<file path="src/rtl/rst_seq_pkg.sv">
// Shared types and default parameters for the reset sequencing controller.
package rst_seq_pkg;

    typedef enum logic [1:0] {
        ST_HOLD    = 2'd0,
        ST_RELEASE = 2'd1,
        ST_DONE    = 2'd2
    } state_e;

    localparam int DEF_N_DOM    = 4;
    localparam int DEF_HOLD_CYC = 8;
    localparam int DEF_GAP_CYC  = 4;

endpackage

</file>
<file path="src/rtl/rst_sync.sv">
// Two-flop reset synchronizer: asynchronous assertion, deassertion after two clock edges.
module rst_sync (
    input  logic clk_i,
    input  logic rst_n_i,
    output logic rst_n_s_o
);

    logic [1:0] sync_q;

    always_ff @(posedge clk_i or negedge rst_n_i) begin
        if (!rst_n_i) begin
            sync_q <= '0;
        end else begin
            sync_q <= {sync_q[0], 1'b1};
        end
    end

    assign rst_n_s_o = sync_q[1];

endmodule

</file>
<file path="src/rtl/rst_seq_ctrl.sv">
// Releases N_DOM reset domains in order 0..N_DOM-1 after a hold interval, spaced by a gap
// interval; a software request restarts the whole sequence.
module rst_seq_ctrl
    import rst_seq_pkg::*;
#(
    parameter int N_DOM    = DEF_N_DOM,
    parameter int HOLD_CYC = DEF_HOLD_CYC,
    parameter int GAP_CYC  = DEF_GAP_CYC
) (
    input  logic             clk,
    input  logic             rst_n,
    input  logic             sw_rst_req,
    output logic [N_DOM-1:0] rst_out_n,
    output logic             seq_busy,
    output logic             seq_done
);

    localparam int MAX_CYC = (HOLD_CYC > GAP_CYC) ? HOLD_CYC : GAP_CYC;
    localparam int CNT_W   = $clog2(MAX_CYC + 1);
    localparam int IDX_W   = (N_DOM > 1) ? $clog2(N_DOM) : 1;

    localparam logic [CNT_W-1:0] HOLD_LAST = CNT_W'(HOLD_CYC - 1);
    localparam logic [CNT_W-1:0] GAP_LAST  = CNT_W'(GAP_CYC - 1);
    localparam logic [IDX_W-1:0] IDX_LAST  = IDX_W'(N_DOM - 1);

    logic rst_n_s;

    state_e           state_q, state_d;
    logic [CNT_W-1:0] cnt_q, cnt_d;
    logic [IDX_W-1:0] idx_q, idx_d;
    logic [N_DOM-1:0] out_q, out_d;
    logic             busy_q, busy_d;
    logic             done_q, done_d;
    logic             release_en;

    rst_sync u_rst_sync (
        .clk_i     (clk),
        .rst_n_i   (rst_n),
        .rst_n_s_o (rst_n_s)
    );

    always_ff @(posedge clk or negedge rst_n_s) begin
        if (!rst_n_s) begin
            state_q <= ST_HOLD;
            cnt_q   <= '0;
            idx_q   <= '0;
            out_q   <= '0;
            busy_q  <= 1'b1;
            done_q  <= 1'b0;
        end else begin
            state_q <= state_d;
            cnt_q   <= cnt_d;
            idx_q   <= idx_d;
            out_q   <= out_d;
            busy_q  <= busy_d;
            done_q  <= done_d;
        end
    end

    always_comb begin
        state_d    = state_q;
        cnt_d      = cnt_q;
        idx_d      = idx_q;
        out_d      = out_q;
        busy_d     = busy_q;
        done_d     = done_q;
        release_en = 1'b0;

        case (state_q)
            ST_HOLD: begin
                if (cnt_q == HOLD_LAST) release_en = 1'b1;
                else                    cnt_d = cnt_q + CNT_W'(1);
            end
            ST_RELEASE: begin
                if (cnt_q == GAP_LAST) release_en = 1'b1;
                else                   cnt_d = cnt_q + CNT_W'(1);
            end
            ST_DONE: ;
            default: state_d = ST_HOLD;
        endcase

        // Releases only ever OR in a bit, so a released domain stays released until restart.
        if (release_en) begin
            out_d = out_q | (N_DOM'(1) << idx_q);
            cnt_d = '0;
            if (idx_q == IDX_LAST) begin
                state_d = ST_DONE;
                busy_d  = 1'b0;
                done_d  = 1'b1;
            end else begin
                idx_d   = idx_q + IDX_W'(1);
                state_d = ST_RELEASE;
            end
        end

        // A request overrides everything: restart rather than queue.
        if (sw_rst_req) begin
            state_d = ST_HOLD;
            cnt_d   = '0;
            idx_d   = '0;
            out_d   = '0;
            busy_d  = 1'b1;
            done_d  = 1'b0;
        end
    end

    assign rst_out_n = out_q;
    assign seq_busy  = busy_q;
    assign seq_done  = done_q;

endmodule
</file>
<file path="config.mk">
export PLATFORM = ihp-sg13g2
export DESIGN_NAME = rst_seq_ctrl
export DESIGN_NICKNAME = d
export VERILOG_FILES = /design/src/rtl/rst_seq_pkg.sv /design/src/rtl/rst_sync.sv /design/src/rtl/rst_seq_ctrl.sv
export SDC_FILE = /design/constraint.sdc
export NUM_CORES = 1
export LEC_CHECK = 0
export BUFFER_PORTS_ARGS = -buffer_cell sg13g2_buf_2
export CAP_MARGIN = 20
export CELL_PAD_IN_SITES_DETAIL_PLACEMENT = 0
export CELL_PAD_IN_SITES_GLOBAL_PLACEMENT = 1
export CORE_AREA = 17 17 80 83
export CTS_BUF_LIST = sg13g2_buf_4 sg13g2_buf_8 sg13g2_buf_16
export CTS_CLUSTER_SIZE = 5
export DETAILED_ROUTE_END_ITERATION = 16
export DIE_AREA = 0 0 97 100
export GPL_TIMING_DRIVEN = 0
export HOLD_SLACK_MARGIN = 0.03
export PLACE_DENSITY = 0.71
export SETUP_SLACK_MARGIN = 0.15
export SYNTH_ARGS = -nofsm -noshare
export SYNTH_HDL_FRONTEND = slang
export SYNTH_HIERARCHICAL = 1
export SYNTH_SLANG_ARGS = --single-unit
</file>
<file path="constraint.sdc">
create_clock -name clk -period 0.9 [get_ports clk]
set_input_delay 0.09 -clock clk [delete_from_list [all_inputs] [get_ports clk]]
set_output_delay 0.09 -clock clk [all_outputs]
set_load 0.02 [all_outputs]
</file>
# Word-level counts from Yosys, hierarchy flattened
# Cells that the tools add are included.
# word_totals
register_bits	16
input_bits	3
out_inout_bits	6
word_cells	51
# op_classes
addsub	2
eq_ne	9
n_shift	1
n_mux	23
bitwise_logic	1
n_reduce_logical	8
# ops
operator	count
2-to-1 mux 4 bit	6
2-to-1 mux 2 bit	7
2-to-1 mux 1 bit	8
inequality test 4 bit, second input constant	2
case mux 4 bit (2 select lines)	1
adder 4 x 1 -> 4 bit, second input constant	1
== test 2 bit, second input constant	2
== test 4 x 2 -> 1 bit, second input constant	1
== test 4 x 3 -> 1 bit, second input constant	1
bitwise OR 4 bit	1
AND reduction 2 bit	2
nonzero test 2 bit	2
nonzero test 4 bit	1
<< shifter 1 x 2 -> 4 bit, first input constant	1
inequality test 3 x 1 -> 1 bit, second input constant	1
AND reduction 3 bit	1
OR reduction 3 bit	1
adder 2 x 1 -> 2 bit, second input constant	1
== test 2 x 1 -> 1 bit, second input constant	1
logical NOT 2 bit	1
inequality test 2 bit, second input constant	1
case mux 1 bit (2 select lines)	1

# Logic depth before layout (Yosys ltp)
# logic_depth
ltp_word	5
depth_mapped	4
depth_no_buf	3

# By module
# Netlist, hierarchy kept.
# modules_own_cells
mod	instances	cells_per_inst	area_each_um2	seq_area_each_um2
rst_seq_ctrl	1	68	1199.3	685.8
rst_sync	1	3	105.2	98.0

# Worst setup path after synthesis
# OpenSTA, ideal clock, no wires.
# synth_path
kind	flip-flop to flip-flop
start	reg state_q[1]
end	reg idx_q[0]
setup_time_ns	0.138
t_arrival_ns	0.676
required_time_ns	0.762
slack_ns	0.086
path_stages_with_launch	5
n_path_buf	1
period_less_slack_ns	0.814
cell_sequence	dfrbpq_1 > nand3b_1 > buf_4 > or3_1 > a221oi_1
# synth_via
elab_chain_cells	4
word_cells_on_any_way	5
classes_between	eq/ne (1); mux (1); reduce/logical (3)
# synth_rtl
element	line_no	text
from (decl)	rst_seq_ctrl.sv:28	state_e state_q, state_d;
from (signal assigned)	rst_seq_ctrl.sv:51	state_q <= state_d;
== test 2 x 1 -> 1 bit / logical NOT 2 bit (equally long branches)	rst_seq_ctrl.sv:69	case (state_q)
case mux 1 bit (2 select lines) *	rst_seq_ctrl.sv:69	
nonzero test 2 bit (no source line) *	--	
AND reduction 2 bit (no source line) *	--	
to (signal assigned)	rst_seq_ctrl.sv:53	idx_q <= idx_d;
to (decl)	rst_seq_ctrl.sv:30	logic [IDX_W-1:0] idx_q, idx_d;
# Mark *: on every way between the ends. The rest lies on a longest branch, timed or not.
# A chain may end at the register's enable or synchronous reset.

# Worst setup path after layout
# layout_path
start	reg cnt_q[1]
end	reg done_q, in the netlist seq_done
# layout_via
elab_chain_cells	5
word_cells_on_any_way	7
classes_between	eq/ne (2); mux (3); reduce/logical (2)
# layout_rtl
element	line_no	text
from (decl)	rst_seq_ctrl.sv:29	logic [CNT_W-1:0] cnt_q, cnt_d;
from (signal assigned)	rst_seq_ctrl.sv:52	cnt_q <= cnt_d;
== test 4 x 2 -> 1 bit / == test 4 x 3 -> 1 bit (equally long branches)	rst_seq_ctrl.sv:75, rst_seq_ctrl.sv:71	
2-to-1 mux 1 bit (on tied branches)	rst_seq_ctrl.sv:75, rst_seq_ctrl.sv:71	
case mux 1 bit (2 select lines) *	rst_seq_ctrl.sv:69	
nonzero test 2 bit (no source line) *	--	
AND reduction 2 bit (no source line) *	--	
to (signal assigned)	rst_seq_ctrl.sv:56	done_q <= done_d;
to (decl)	rst_seq_ctrl.sv:33	logic done_q, done_d;
# Marks and branches as above.

==> impl_metrics.env <==
export IMPL_status="finished, violations left"
export IMPL_violations="setup timing"
export IMPL_grt_max_degree=9
export IMPL_skew_ns=0.00420
export IMPL_setup_reg_to_reg_worst_slack_ns=-0.03
export IMPL_routedWlPerCell_um=21.7
export IMPL_finalCriticalPeriod_ns=0.933
export IMPL_tightestPinTransition_ns=0.292
export IMPL_wl_metal4_um=24
export IMPL_stdcell_count=98
export IMPL_seqCellArea_um2=789
export IMPL_rows=16
export IMPL_initial_utilization_pct=34.6
export IMPL_grt_total_usage_pct=3.61
export IMPL_io_buffers=8
export IMPL_cts_tree="built"
export IMPL_dp_cells=84
export IMPL_fanout_violations=0
export IMPL_syn_inst=71
export IMPL_grt_ovfl_total=0
export IMPL_antenna_found_initial=0
export IMPL_hold_viol_final=0
export IMPL_dieHeight_um=100
export IMPL_nFillCells=232
export IMPL_p_leak_nw=144
export IMPL_totalWireLength_mm=2.12
export IMPL_end_kind="flop"
export IMPL_peakVddDrop_mv=5.14
export IMPL_synth_area_um2=1300
export IMPL_io_pins=9
export IMPL_hpwl_mm=1.49
export IMPL_top_layer="Metal4"
export IMPL_root_buffer="buf_4"
export IMPL_synth_cell_types=20
export IMPL_cap_violations=0
export IMPL_gp_congestion=0.436
export IMPL_r2r_end="seq_done"
export IMPL_max_slew_margin_rel_pct=88.4
export IMPL_finalCritPeriodShare_pct=104
export IMPL_ctsHoldBuffers=0
export IMPL_grt_pass1_vias=548
export IMPL_metal3_length_um=876
export IMPL_ant_nets=0
export IMPL_cp_arrival_ns=0.99
export IMPL_setup_viol=8
export IMPL_dr_total_vias=567
export IMPL_tapCellCount=0
export IMPL_r2r_cells=5
export IMPL_cts_sinks=16
export IMPL_drv_slew=0
export IMPL_yosys_area_top_type="dfrbpq_1"
export IMPL_synth_area_leaders="dfrbpq_1 (60%), a21oi_1 (6.3%), or4_1 (5.6%), inv_1 (3.8%), xnor2_1 (3.3%)"
export IMPL_wl_metal2_mm=1.22
export IMPL_multi_input_area_um2=452
export IMPL_fin_nets=100
export IMPL_drc_errors=0
export IMPL_syn_nets=74
export IMPL_worstSetupPathType="reg2reg"
export IMPL_worst_slack_ns=-0.0333
export IMPL_area_growth_pct=21.4
export IMPL_cts_buffers=5
export IMPL_clk_pin_slew_ns=0.04
export IMPL_dieWidth_um=97
export IMPL_core_area_um2=3770
export IMPL_rsz0062_at_grt="true"
export IMPL_dieArea_um2=9700
export IMPL_grt_pass1_wl_mm=3.54
export IMPL_crit_fanout=4
export IMPL_vias_per_cell=5.79
export IMPL_synth_area_per_cell_um2=18.4
export IMPL_ys_warnings_count=4
export IMPL_htreeDepth=2
export IMPL_ys_seq_elements=16
export IMPL_clk_path_buf_depth=2
export IMPL_regToRegStartpoint="cnt_q[1]"
export IMPL_setup_worst_path_start_class="flop"
export IMPL_diodes=0
export IMPL_hp_class="in2async"
export IMPL_drt_iter0_markers=27
export IMPL_cp_required_ns=0.95
export IMPL_fmax_ghz=1.07
export IMPL_insertion_delay_ns=0.18
export IMPL_power_density_nw_per_um2=905
export IMPL_ys_seq_area_share_pct=60.1
export IMPL_synth_top_area_share_pct=60.1
export IMPL_layout_drive_gt1_share_pct=22.4
export IMPL_dr_pass1_iters=4
export IMPL_fin_hold_ws_ns=0.0723
-- layout make-up --
class | instances | area share [%]
clock buffer | 5 | 4.58
multi-input combinational | 42 | 28.5
clock inverter | 3 | 1.03
timing repair buffer | 19 | 10.7
sequential | 16 | 49.8
inverter | 9 | 3.09
tie | 1 | 0.458
buffer | 3 | 1.83
-- repair_timing --
action	CTS	global route
resized for setup	6	2
setup endpoints to repair	12	12
pin swaps	5	2
setup buffers	6	0
-- state kept, by name, indices dropped and copies added (netlist names) --
signal / count
idx_q: 2
state_q: 2
rst_out_n: 4
cnt_q: 4
seq_done: 1
seq_busy: 1
u_rst_sync/sync_q: 2
-- worst max-delay path, cell delays in order, from the launching register on --
cell,delay (ns)
dfrbpq_2,0.20
nand3b_1,0.12
buf_1,0.09
buf_1,0.06
or4_1,0.25
a21oi_1,0.08
-- layer usage --
metal,up-vias,global-route usage [%]
Metal1,302,-
Metal2,261,10.1
Metal3,4,5.09
Metal4,0,0
Metal5,-,0
-- cell usage after synthesis, drive strengths merged --
cell type / number
dfrbpq: 16
or3: 1
nand3b: 1
buf: 3
or4: 6
xnor2: 3
and2: 1
o21ai: 3
nand2: 3
nor2: 2
a21oi: 9
a221oi: 1
nor2b: 3
or2: 3
tiehi: 1
nor3: 4
inv: 9
nand2b: 2
-- cells in the final DEF, fill, tap and decap left out, drive strengths merged --
cell type,synthesis,layout
a21oi,9,9
a221oi,1,1
and2,1,1
buf,3,27
dfrbpq,16,16
inv,9,12
nand2,3,3
nand2b,2,2
nand3b,1,1
nor2,2,2
nor2b,3,3
nor3,4,4
o21ai,3,3
or2,3,3
or3,1,1
or4,6,6
tiehi,1,1
xnor2,3,3
-- where the power goes --
part | internal, W | switching [W]
registers | 0.000979 | 0.00000661
logic | 0.0000274 | 0.0000368
clock network | 0.000213 | 0.000170
total | 0.00122 | 0.000214
-- how the worst max path moves through the flow --
stage | to | start
floorplan | rst_out_n[1] | state_q[1]
global placement | rst_out_n[1] | state_q[1]
detailed placement | idx_q[0] | cnt_q[1]
CTS | idx_q[0] | cnt_q[1]
global route | idx_q[0] | state_q[1]
finish | seq_done | cnt_q[1]
-- cell families after synthesis --
group | share of synthesized area (%)
AOI/OAI and AO/OA | 9.46
xor gates and xnor gates | 3.34
other | 0.556
DFF | 60.1
and+or+nand+nor | 20.6
buffers and inverters | 5.98
-- stage by stage --
stage / cell area [um^2] / worst slack (ns) / total power, W / TNS (ns) / utilization, %
finish: 1580 / -0.0333 / 0.00143 / -0.163 / 42.0
global route: 1580 / -0.106 / 0.00149 / -0.889 / 42.0
CTS: 1570 / -0.0591 / 0.00144 / -0.193 / 41.7
detailed placement: 1420 / -0.150 / 0.00105 / -0.583 / 37.5
global placement: 1380 / 0.0285 / 0.00104 / 0 / 36.5
floorplan: 1310 / 0.0995 / 0.00103 / 0 / -
Power figures use the tool's default switching activity.
